`config.mk`:
```
export PLATFORM = asap7
export DESIGN_NAME = key_encoder
export DESIGN_NICKNAME = d
export VERILOG_FILES = /design/src/rtl/key_encoder_pkg.sv /design/src/rtl/key_sync.sv /design/src/rtl/key_encoder.sv
export SDC_FILE = /design/constraint.sdc
export NUM_CORES = 1
export LEC_CHECK = 0
export ABC_AREA = 1
export BUFFER_PORTS_ARGS = -buffer_cell BUFx2_ASAP7_75t_R
export CAP_MARGIN = 10
export CORE_MARGIN = 2.5
export CORE_UTILIZATION = 40
export CORNER = TC
export DETAILED_ROUTE_END_ITERATION = 16
export PLACE_DENSITY = 0.66
export SLEW_MARGIN = 20
export SYNTH_ARGS = -nofsm -noshare
export SYNTH_HDL_FRONTEND = slang
export SYNTH_SLANG_ARGS = --single-unit
```
`constraint.sdc`:
```
# times in ps, capacitances in fF
create_clock -name clk -period 780 [get_ports clk]
set_input_delay 156 -clock clk [delete_from_list [all_inputs] [get_ports clk]]
set_output_delay 156 -clock clk [all_outputs]
set_load 2 [all_outputs]
```
`src/rtl/key_encoder_pkg.sv`:
```
// key_encoder_pkg: shared FSM states, default debounce length and the 8-to-3 priority encoder.
package key_encoder_pkg;

    typedef enum logic [1:0] {IDLE, DEBOUNCE, PRESSED, RELEASE} state_e;

    localparam int DEBOUNCE_CYCLES_DEF = 16;

    // Highest set bit wins; an all-zero input encodes as 0.
    function automatic logic [2:0] prio_enc(input logic [7:0] v);
        prio_enc = 3'd0;
        for (int i = 0; i < 8; i++)
            if (v[i]) prio_enc = 3'(i);
    endfunction

endpackage

```
`src/rtl/key_sync.sv`:
```
// key_sync: two-flop synchronizer for raw asynchronous key lines.
module key_sync #(
    parameter int W = 8
) (
    input  logic         clk,
    input  logic         rst_n,
    input  logic [W-1:0] async_i,
    output logic [W-1:0] sync_o
);

    logic [W-1:0] meta_q, sync_q;

    always_ff @(posedge clk) begin
        if (!rst_n) begin
            meta_q <= '0;
            sync_q <= '0;
        end else begin
            meta_q <= async_i;
            sync_q <= meta_q;
        end
    end

    assign sync_o = sync_q;

endmodule

```
`src/rtl/key_encoder.sv`:
```
// key_encoder: debounced 8-key priority encoder with press strobe and held-valid.
// Define KEY_ENCODER_MULTI_ERR_EN to flag accepted presses with more than one key down on err.
module key_encoder
    import key_encoder_pkg::*;
#(
    parameter int DEBOUNCE_CYCLES = DEBOUNCE_CYCLES_DEF
) (
    input  logic       clk,
    input  logic       rst_n,
    input  logic [7:0] key,
    output logic [2:0] code,
    output logic       valid,
    output logic       strobe,
    output logic       err
);

    localparam int CW = $clog2(DEBOUNCE_CYCLES);
    localparam logic [CW-1:0] LAST = CW'(DEBOUNCE_CYCLES - 1);

    state_e        state_q;
    logic [CW-1:0] cnt_q, cnt_d;
    logic [7:0]    snap_q, ks;
    logic [2:0]    code_q;
    logic          valid_q, strobe_q, accept;

    key_sync #(.W(8)) u_sync (
        .clk    (clk),
        .rst_n  (rst_n),
        .async_i(key),
        .sync_o (ks)
    );

    assign cnt_d  = cnt_q + CW'(1);
    // snap_q is never zero in DEBOUNCE, so a match implies a key is down.
    assign accept = (state_q == DEBOUNCE) && (ks == snap_q) && (cnt_q == LAST);

    always_ff @(posedge clk) begin
        if (!rst_n) begin
            state_q  <= IDLE;
            cnt_q    <= '0;
            snap_q   <= '0;
            code_q   <= 3'd0;
            valid_q  <= 1'b0;
            strobe_q <= 1'b0;
        end else begin
            strobe_q <= 1'b0;
            case (state_q)
                IDLE:
                    if (ks != 8'd0) begin
                        snap_q  <= ks;
                        cnt_q   <= '0;
                        state_q <= DEBOUNCE;
                    end
                DEBOUNCE:
                    if (ks == 8'd0) state_q <= IDLE;
                    else if (ks != snap_q) begin
                        snap_q <= ks;
                        cnt_q  <= '0;
                    end else if (accept) begin
                        state_q  <= PRESSED;
                        code_q   <= prio_enc(snap_q);
                        valid_q  <= 1'b1;
                        strobe_q <= 1'b1;
                    end else cnt_q <= cnt_d;
                PRESSED:
                    if (ks == 8'd0) begin
                        cnt_q   <= '0;
                        state_q <= RELEASE;
                    end
                RELEASE:
                    if (ks != 8'd0) state_q <= PRESSED;
                    else if (cnt_q == LAST) begin
                        state_q <= IDLE;
                        valid_q <= 1'b0;
                    end else cnt_q <= cnt_d;
                default: state_q <= IDLE;
            endcase
        end
    end

`ifdef KEY_ENCODER_MULTI_ERR_EN
    logic err_q;
    always_ff @(posedge clk) begin
        if (!rst_n) err_q <= 1'b0;
        else if (accept) err_q <= |(snap_q & (snap_q - 8'd1));
    end
    assign err = err_q;
`else
    assign err = 1'b0;
`endif

    assign code   = code_q;
    assign valid  = valid_q;
    assign strobe = strobe_q;

endmodule

```
[Word-level counts from Yosys, hierarchy flattened]
Index checks and enable logic that the tools add are counted.
Storage, ports and cells
  flip-flop bits (word level): 35
  input bits: 10
  output and inout port bits: 6
  logic and storage cells: 79
Operators by class
  reduce and logical (&&, ||, !) cells: 13
  eq/ne operators: 19
  add/subtract/negate cells: 1
  muxes and demuxes: 34
  bitwise gates (word level): 4
Operators with widths (number)
  4-bit two-way mux: 7
  8-bit two-way mux: 3
  3-bit two-way mux: 6
  2-bit inequality test (second input constant): 8
  4-bit one-hot mux with 4 select lines: 1
  8-bit one-hot mux with 2 select lines: 1
  2-bit two-way mux: 7
  6-bit AND reduction: 2
  8-bit equality test: 1
  8-bit logical NOT: 1
  8-bit inequality test: 1
  2-bit one-hot mux with 4 select lines: 1
  4-bit AND reduction: 2
  8-bit nonzero test: 1
  1-bit two-way mux: 7
  3-bit by 2-bit inequality test with 1-bit output (second input constant): 2
  3-bit inequality test (second input constant): 2
  5-bit AND reduction: 1
  4-bit by 1-bit adder with 4-bit output (second input constant): 1
  2-bit equality test (second input constant): 2
  4-bit equality test (second input constant): 1
  1-bit inverter: 4
  2-bit nonzero test: 2
  4-bit OR reduction: 1
  other kinds (5): 6

[Longest topological paths before layout]
Gate-level depths: netlist (run 1).
  depth after elaboration: 7
  depth in mapped cells: 9
  gate-level depth less buffers: 9

[Hierarchy]
From an unflattened synthesis (run 1), not the netlist that was laid out.
Second synthesis, totals
  cell total of the unflattened synthesis: 221
  area total of the unflattened synthesis: 29.685 µm²
Modules (own cells, without submodules)
  key_encoder: instances 1, seq. area each 5.540 µm², area an instance 22.351 µm², cells an instance 179
  key_sync: instances 1, seq. area each 4.666 µm², area an instance 7.334 µm², cells an instance 42

[Worst setup path after synthesis (run 1)]
No wires, ideal clock.
  path type: input port to flip-flop
  start: input port rst_n
  end: register cnt_q[1]
  stages on the path: 4
  data required time: 758.4 ps
  path buffers: 2
  arrival: 291.6 ps
  path slack: 466.8 ps
  setup time: 21.6 ps
  path through: BUFx3 -> INVx1 -> BUFx2 -> AOI21x1
RTL lines
  start: declaration: line key_encoder.sv:9  | input logic rst_n,
  end signal: assignment: line key_encoder.sv:64  | end else cnt_q <= cnt_d;
  end signal: assignment: line key_encoder.sv:75  | end else cnt_q <= cnt_d;
  end: declaration: line key_encoder.sv:21  | logic [CW-1:0] cnt_q, cnt_d;
No word-level cell between the ends.

==> results.yml, run 1 <==
run_status:
  outcome: "finished, final reports clean"
routing:
  wl_per_cell_um: 1.34
  vias: 1458
  drt_first_pass_iters: 3
  ant_nets: 0
  drc_errors: 0
  wl_m3_um: 163
  vias_per_cell: 5.32
  wl_m4_um: 29
  drt_iter0_markers: 38
  m2_length_um: 165
  wl_um: 366
global_routing:
  overflow: 0
  grtUsageTotal_pct: 2.63
  grt_max_degree: 20
  grt_first_pass_wirelength_um: 613
  first_global_vias: 1391
logic_synthesis:
  synthCells: 201
  syn_area_um2: 27.5
  synth_fa_ha_area_share_pct: 0
  synth_cell_type_count: 28
  synth_comb_area_leader: "simple AND/OR/NAND/NOR gates"
  ys_ff_latch: 35
  yosys_warnings: 1
  ys_async_sr_fraction_pct: 0
  synthFlopType: "DFFHQNx1"
  seq_area_frac_synth_pct: 37.1
  synth_compound_area_share_pct: 18.4
  synth-simple-area-share_pct: 27.0
  synth-xor-area-share_pct: 11.1
  syn_area_per_cell_um2: 0.137
  synth_nets: 211
die:
  rows: 29
  die_w_um: 13.3
  num_io_pins: 16
  fp.dieArea_um2: 177
  core-area_um2: 64.3
  die_h_um: 13.3
  initial_utilization_pct: 42.8
sta:
  finalSetupTns_ps: 0
  finalSetupViolCount: 0
  fmax_mhz: 3060
  hold_viol_final: 0
  maxSlewViolCount: 0
  fin_crit_ps: 327
  setup_ws_ps: 453
  worstMarginPinSlew_ps: 191
  rsz0062_at_grt: "false"
  slew_headroom_pct: 40.2
  finClkSkew_ps: 4.08
  period_share_pct: 41.9
cells_and_area:
  mostFrequentLayoutCells: "DFFHQNx1 (35), AOI21x1 (22), INVx1 (21), NAND2x1 (21), NOR2x1 (21)"
  drive_above_1_share_pct: 29.2
  fin_cells: 274
  final_common_cell: "DFFHQNx1"
  nNetsFinal: 226
  syn2layout_area_growth_pct: 9.66
  antennaDiodeCount: 0
clocking:
  clock_sinks: 35
  ctsResizeCount: 0
  insertion_delay_ps: 51
  postCtsSetupBuffers: 0
  cts_root_buffer: "BUFx2"
  htreeDepth: 2
  cts_hold_buffers: 0
  cts_buffers: 5
  clkTransAtPathRegs_ps: 33
  cts_max_path_buffers: 2
  cts_tree: "built"
min_path:
  min_path_type: "reg2reg"
placed_design:
  portBuffers: 14
  placed_cells: 267
  dp_slack_ps: 389
  globalplace.congestion: 0.528
  dpl.hpwl_um: 309
setup_path:
  crit_arrival_ps: 365
  end_kind: "register"
  worst_setup_path_start_kind: "input port"
  cp_max_fo: 19
  crit_required_ps: 817
  critical_path_class: "in2reg"
pwr:
  vdd_ir_drop_max_v: 0.000838
  power_leakage_uw: 0.0233
  power_density_nw_per_um2: 4240
run:
  drv_cap: 0
==> critical path: stages <==
cell and delay (ps):
BUFx2 47, INVx1 99, AO21x1 46, AOI21x1 13
==> synthesized netlist by cell type (3+ instances only) <==
cell,instances,area share [%]
INVx1,21,3.3
AO21x1,6,1.9
NAND3x1,5,2.9
OAI21x1,12,5.1
DFFHQNx1,35,37
AOI21x1,22,9.3
AND2x2,10,3.2
XOR2x2,10,5.8
NAND2x2,3,1.6
OA21x2,3,1.1
NAND2x1,21,6.7
XNOR2x2,9,5.3
AND4x1,3,1.1
NOR2x2,4,2.1
NOR2x1,21,6.7
==> through the flow <==
| stage | utilization (%) | hold WS, ps | power [uW] | area, um^2 |
|---|---|---|---|---|
| 2_1_floorplan | - | 48.9 | 98.4 | 27.5 |
| 3_3_place_gp | 45.8 | 48.8 | 99.7 | 29.5 |
| 3_5_place_dp | 45.8 | 49.1 | 99.8 | 29.5 |
| 4_1_cts | 46.9 | 45.7 | 129 | 30.1 |
| 5_1_grt | 46.9 | 47.2 | 132 | 30.1 |
| 6_report | 46.9 | 45.6 | 128 | 30.1 |
==> logic make-up after synthesis <==
| logic type | Yosys count |
|---|---|
| xor+xnor | 19 |
| flops | 35 |
| buf+inv | 28 |
| simple gates | 73 |
| other cells | 1 |
| compound gates | 45 |
==> area by class of cell <==
cell class | instances | area (um^2)
well taps | 58 | 1.69
inverters | 22 | 0.977
tie cells | 1 | 0.0437
fillers | 342 | 34.1
clock buffers | 6 | 0.569
multi-input cells | 137 | 15.5
flip-flops and latches | 35 | 10.2
clock inverters | 1 | 0.102
repair buffers | 14 | 1.02
==> path summary, 6_finish.rpt <==
check / cells past startpoint / from / end / slack (ps)
setup reg to reg: 8 / cnt_q[0] / cnt_q[1] / 479
hold / removal: 1 / u_sync.meta_q[7] / u_sync.sync_o[7] / 46
setup / recovery: 4 / rst_n / valid / 453
hold reg to reg: 1 / u_sync.meta_q[7] / u_sync.sync_o[7] / 46
==> where the power goes <==
group	total, uW	internal [uW]	switching [uW]	leakage [uW]
clock	30.6	12.7	17.9	0.000776
sequential	61.0	57.0	4.03	0.00784
combinational	36.2	15.8	20.4	0.0147
==> state kept, by name (all words and copies together), names as in the netlist <==
name,count
u_sync.sync_o,8
code,3
state_q,2
valid,1
strobe,1
cnt_q,4
snap_q,8
u_sync.meta_q,8
==> metal layers <==
layer | vias to the layer above | share of wire, % | GRT usage (%)
M7 | - | 0 | 0
M6 | 0 | 0 | 0
M5 | 0 | 1.9 | 0.655
M4 | 7 | 7.9 | 1.60
M3 | 36 | 45 | 4.76
M2 | 750 | 45 | 5.82
M1 | 665 | - | -
Power figures use the tool's default switching activity.
==> run 2: changes to the inputs <==
clock period = 330 ps   (was 780 ps; I/O delays follow)
==> results.yml, run 2 (synthesis gave the netlist of run 1 again) <==
min_path:
  hold_start: "key[7]"
  hold_end: "u_sync.meta_q[7]"
  min_path_type: "in2reg"
  hold_depth: 2
cells_and_area:
  final_common_cell: "DFFHQNx1"
  nNetsFinal: 229
  syn2layout_area_growth_pct: 10.9
  antennaDiodeCount: 0
  mostFrequentLayoutCells: "DFFHQNx1 (35), AOI21x1 (22), INVx1 (21), NAND2x1 (21), NOR2x1 (21)"
  drive_above_1_share_pct: 30.5
  multi_input_area_um2: 15.5
  fillers: 344
  ff_latch_area_um2: 10.2
  fin_area_um2: 30.5
setup_path:
  crit_slowest_cell: "DFFHQNx1"
  path_depth: 9
  r2r_end: "cnt_q[2]"
  end_kind: "register"
  crit_arrival_ps: 339
  worst_setup_path_start_kind: "register"
  cp_max_fo: 5
  critical_path_class: "reg2reg"
  r2r_start: "u_sync.sync_o[2]"
  path_delay_family: "simple AND/OR/NAND/NOR gates"
  r2r_cells: 9
  path_buf_inv: 1
  crit_top_cell: "NAND2x1"
  crit_required_ps: 367
  ff2ff_setup_slack_ps: 28
  slowest_delay_ps: 79
  path_cells: "NAND2x1 -> NOR2x1 -> NAND3x1 -> NAND2x1 -> AOI21x1 -> NAND2x1 -> INVx2 -> NAND2x1 -> AOI21x1"
routing:
  ant_nets: 0
  drc_errors: 0
  wl_per_cell_um: 1.40
  vias: 1506
  m2_length_um: 179
  wl_um: 388
  vias_per_cell: 5.42
  wl_m3_um: 168
  wl_m4_um: 30
  highest_layer: "M5"
  drt_first_pass_iters: 2
  drt_iter0_markers: 33
die:
  fp.dieArea_um2: 177
  die_w_um: 13.3
  die_h_um: 13.3
  num_io_pins: 16
  rows: 29
  initial_utilization_pct: 42.8
  core-area_um2: 64.3
placed_design:
  dpl.hpwl_um: 320
  placed_cell_area_um2: 29.7
  globalplace.congestion: 0.538
  portBuffers: 14
  dp_slack_ps: 34.4
global_routing:
  overflow: 0
  first_global_vias: 1480
  grtUsageTotal_pct: 2.87
  grt_first_pass_wirelength_um: 670
  grt_max_degree: 19
sta:
  finalSetupTns_ps: 0
  maxSlewViolCount: 0
  period_share_pct: 91.5
  fmax_mhz: 3310
  setup_ws_ps: 28.0
  hold_viol_final: 0
  rsz0062_at_grt: "false"
  finalSetupViolCount: 0
  fin_crit_ps: 302
  worstMarginPinSlew_ps: 116
  finClkSkew_ps: 4.97
  slew_headroom_pct: 63.9
run:
  drv_cap: 0
clocking:
  cts_max_path_buffers: 2
  ctsResizeCount: 0
  htreeDepth: 2
  cts_tree: "built"
  cts_hold_buffers: 0
  postCtsSetupBuffers: 0
  clock_sinks: 35
  cts_buffers: 5
  cts_root_buffer: "BUFx2"
  insertion_delay_ps: 53
  clkTransAtPathRegs_ps: 35
pwr:
  power_leakage_uw: 0.0238
  p_total_uw: 309
  power_density_nw_per_um2: 10100
  vdd_ir_drop_max_v: 0.00236
run_status:
  outcome: "finished, final reports clean"
[run 2: cell types whose count changed in the layout (fill, tap and decap cells not counted), sizes merged]
cell	delta
BUF	+4
[run 2: final cells by class]
cell class                      instances  share of cell area, %
Sequential cell                        35                   33.5
Clock inverter                          1                  0.239
Multi-Input combinational cell        137                   50.9
Tie cell                                1                  0.143
Timing Repair Buffer                   17                   4.21
Clock buffer                            7                   2.25
Tap cell                               58                   5.55
Inverter                               22                   3.20
[run 2: worst max-delay path by stage]
stage | slack, ps | end | start
2_1_floorplan | 51 | snap_q[2] | u_sync.sync_o[1]
3_3_place_gp | 33 | cnt_q[0] | u_sync.sync_o[2]
3_5_place_dp | 34 | cnt_q[0] | u_sync.sync_o[2]
4_1_cts | 27 | cnt_q[2] | u_sync.sync_o[2]
5_1_grt | 14 | cnt_q[1] | u_sync.sync_o[2]
6_report | 28 | cnt_q[2] | u_sync.sync_o[2]
[run 2: through the flow]
stage,utilization (%),instances,hold slack (ps)
final,47.4,278,25.6
after CTS,47.4,278,24.2
after global placement,46.3,270,48.9
after floorplan,-,201,48.9
after global routing,47.4,278,21.4
after detailed placement,46.3,270,49.0
[run 2: routing by layer]
metal / GRT usage, % / vias up
M2: 6.84 / 789
M1: - / 672
M7: 0 / -
M6: 0 / 0
M3: 4.81 / 36
M4: 1.60 / 9
M5: 0.836 / 0
[run 2: where the power goes]
part	switching, uW	internal (uW)
logic	49.2	38.0
clock network	42.9	34.8
registers	9.08	135
==> run 3: changes to the inputs <==
MAX_ROUTING_LAYER = M5   (was not set)
==> results.yml, run 3 (synthesis gave the netlist of run 1 again) <==
run_status:
  outcome: "finished, final reports clean"
min_path:
  hold_depth: 2
  hold_start: "key[7]"
  hold_end: "u_sync.meta_q[7]"
  min_path_type: "in2reg"
sta:
  finClkSkew_ps: 4.74
  finalSetupTns_ps: 0
  finalSetupViolCount: 0
  hold_viol_final: 0
  rsz0062_at_grt: "false"
  fin_crit_ps: 300
  slew_headroom_pct: 64.4
  setup_ws_ps: 29.9
  worstMarginPinSlew_ps: 114
  holdWs_ps: 24.2
  maxSlewViolCount: 0
  period_share_pct: 91.0
  fmax_mhz: 3330
clocking:
  htreeDepth: 2
  cts_root_buffer: "BUFx2"
  cts_tree: "built"
  postCtsSetupBuffers: 0
  cts_buffers: 5
  clock_sinks: 35
  cts_max_path_buffers: 2
  ctsResizeCount: 0
  cts_hold_buffers: 0
  insertion_delay_ps: 53
  clkTransAtPathRegs_ps: 37
die:
  rows: 29
  die_h_um: 13.3
  fp.dieArea_um2: 177
  die_w_um: 13.3
  initial_utilization_pct: 42.8
  core-area_um2: 64.3
  num_io_pins: 16
routing:
  vias_per_cell: 5.38
  drc_errors: 0
  wl_um: 379
  drt_first_pass_iters: 2
  ant_nets: 0
  vias: 1496
  wl_per_cell_um: 1.36
  drt_iter0_markers: 40
setup_path:
  r2r_end: "cnt_q[1]"
  end_kind: "register"
  r2r_cells: 9
  cp_max_fo: 5
  critical_path_class: "reg2reg"
  ff2ff_setup_slack_ps: 30
  crit_arrival_ps: 338
  r2r_start: "u_sync.sync_o[2]"
  worst_setup_path_start_kind: "register"
  crit_required_ps: 368
pwr:
  vdd_ir_drop_max_v: 0.00226
  clockPowerShare_pct: 28.8
  power.switching_uw: 104
  power_density_nw_per_um2: 10600
  power_leakage_uw: 0.0241
  power_frac_seq_pct: 44.3
  combPwrFrac_pct: 26.9
  p_total_uw: 324
  p_int_uw: 220
  switching_share_pct: 32.0
cells_and_area:
  syn2layout_area_growth_pct: 11.6
  antennaDiodeCount: 0
  drive_above_1_share_pct: 30.5
  mostFrequentLayoutCells: "DFFHQNx1 (35), AOI21x1 (22), INVx1 (21), NAND2x1 (21), NOR2x1 (21)"
  nNetsFinal: 229
  final_core_util_pct: 47.7
  final_common_cell: "DFFHQNx1"
  fillers: 359
global_routing:
  grt_max_degree: 19
  grt_first_pass_wirelength_um: 664
  grtUsageTotal_pct: 3.74
  overflow: 0
  first_global_vias: 1476
placed_design:
  dpl.hpwl_um: 320
  portBuffers: 14
  globalplace.congestion: 0.582
  dp_slack_ps: 34.5
run:
  drv_cap: 0
run 3: changes by cell type in the layout (fill, tap and decap cells not counted):
cell | previous run | this run
BUFx10 | 1 | 0
BUFx24 | 0 | 1
BUFx4f | 1 | 0
INVx3 | 1 | 2
run 3: worst max path at each step:
stage,start,end,slack (ps),depth (start not counted)
final,u_sync.sync_o[2],cnt_q[1],30,9
after global routing,u_sync.sync_o[2],cnt_q[1],11,9
after CTS,u_sync.sync_o[2],cnt_q[1],28,9
after detailed placement,u_sync.sync_o[2],cnt_q[0],35,9
after global placement,u_sync.sync_o[2],cnt_q[0],33,9
after floorplan,u_sync.sync_o[1],snap_q[2],51,9
run 3: area by class of cell:
class	instances	area (um^2)	share of cell area, %
clock buffer	6	0.802	2.61
clock inverter	2	0.146	0.475
inverter	22	0.977	3.18
multi-input combinational	137	15.5	50.6
sequential	35	10.2	33.3
tap	58	1.69	5.51
tie	1	0.0437	0.143
timing repair buffer	17	1.28	4.18
run 3: metrics by stage:
step	std cells	area [um^2]
detailed placement	270	29.7
global placement	270	29.7
floorplan	201	27.5
CTS	278	30.7
finish	278	30.7
global route	278	30.7
run 3: power by group through the flow:
| stage | clock network (uW) | logic [uW] | registers [uW] |
|---|---|---|---|
| 2_1_floorplan | 0 | 84.4 | 148 |
| 4_1_cts | 95.0 | 88.2 | 144 |
| 5_1_grt | 98.9 | 92.1 | 144 |
| 3_3_place_gp | 0 | 87.6 | 149 |
| 3_5_place_dp | 0 | 87.9 | 149 |
| 6_report | 93.3 | 87.1 | 144 |
run 3: per-layer routing:
metal | track usage [%] | routed length (um) | up-vias
M2 | 6.43 | 168 | 777
M7 | - | 0 | -
M5 | 0.904 | 9 | 0
M3 | 4.95 | 162 | 38
M1 | - | - | 672
M6 | - | 0 | 0
M4 | 1.84 | 39 | 9
run 3: worst max-delay path: stages (launching register included):
cell and delay (ps):
DFFHQNx1 79, NAND2x1 27, NOR2x1 17, NAND3x1 27
NAND2x1 29, AOI21x1 25, NAND2x1 28, INVx2 23
NAND2x1 14, AOI21x1 13
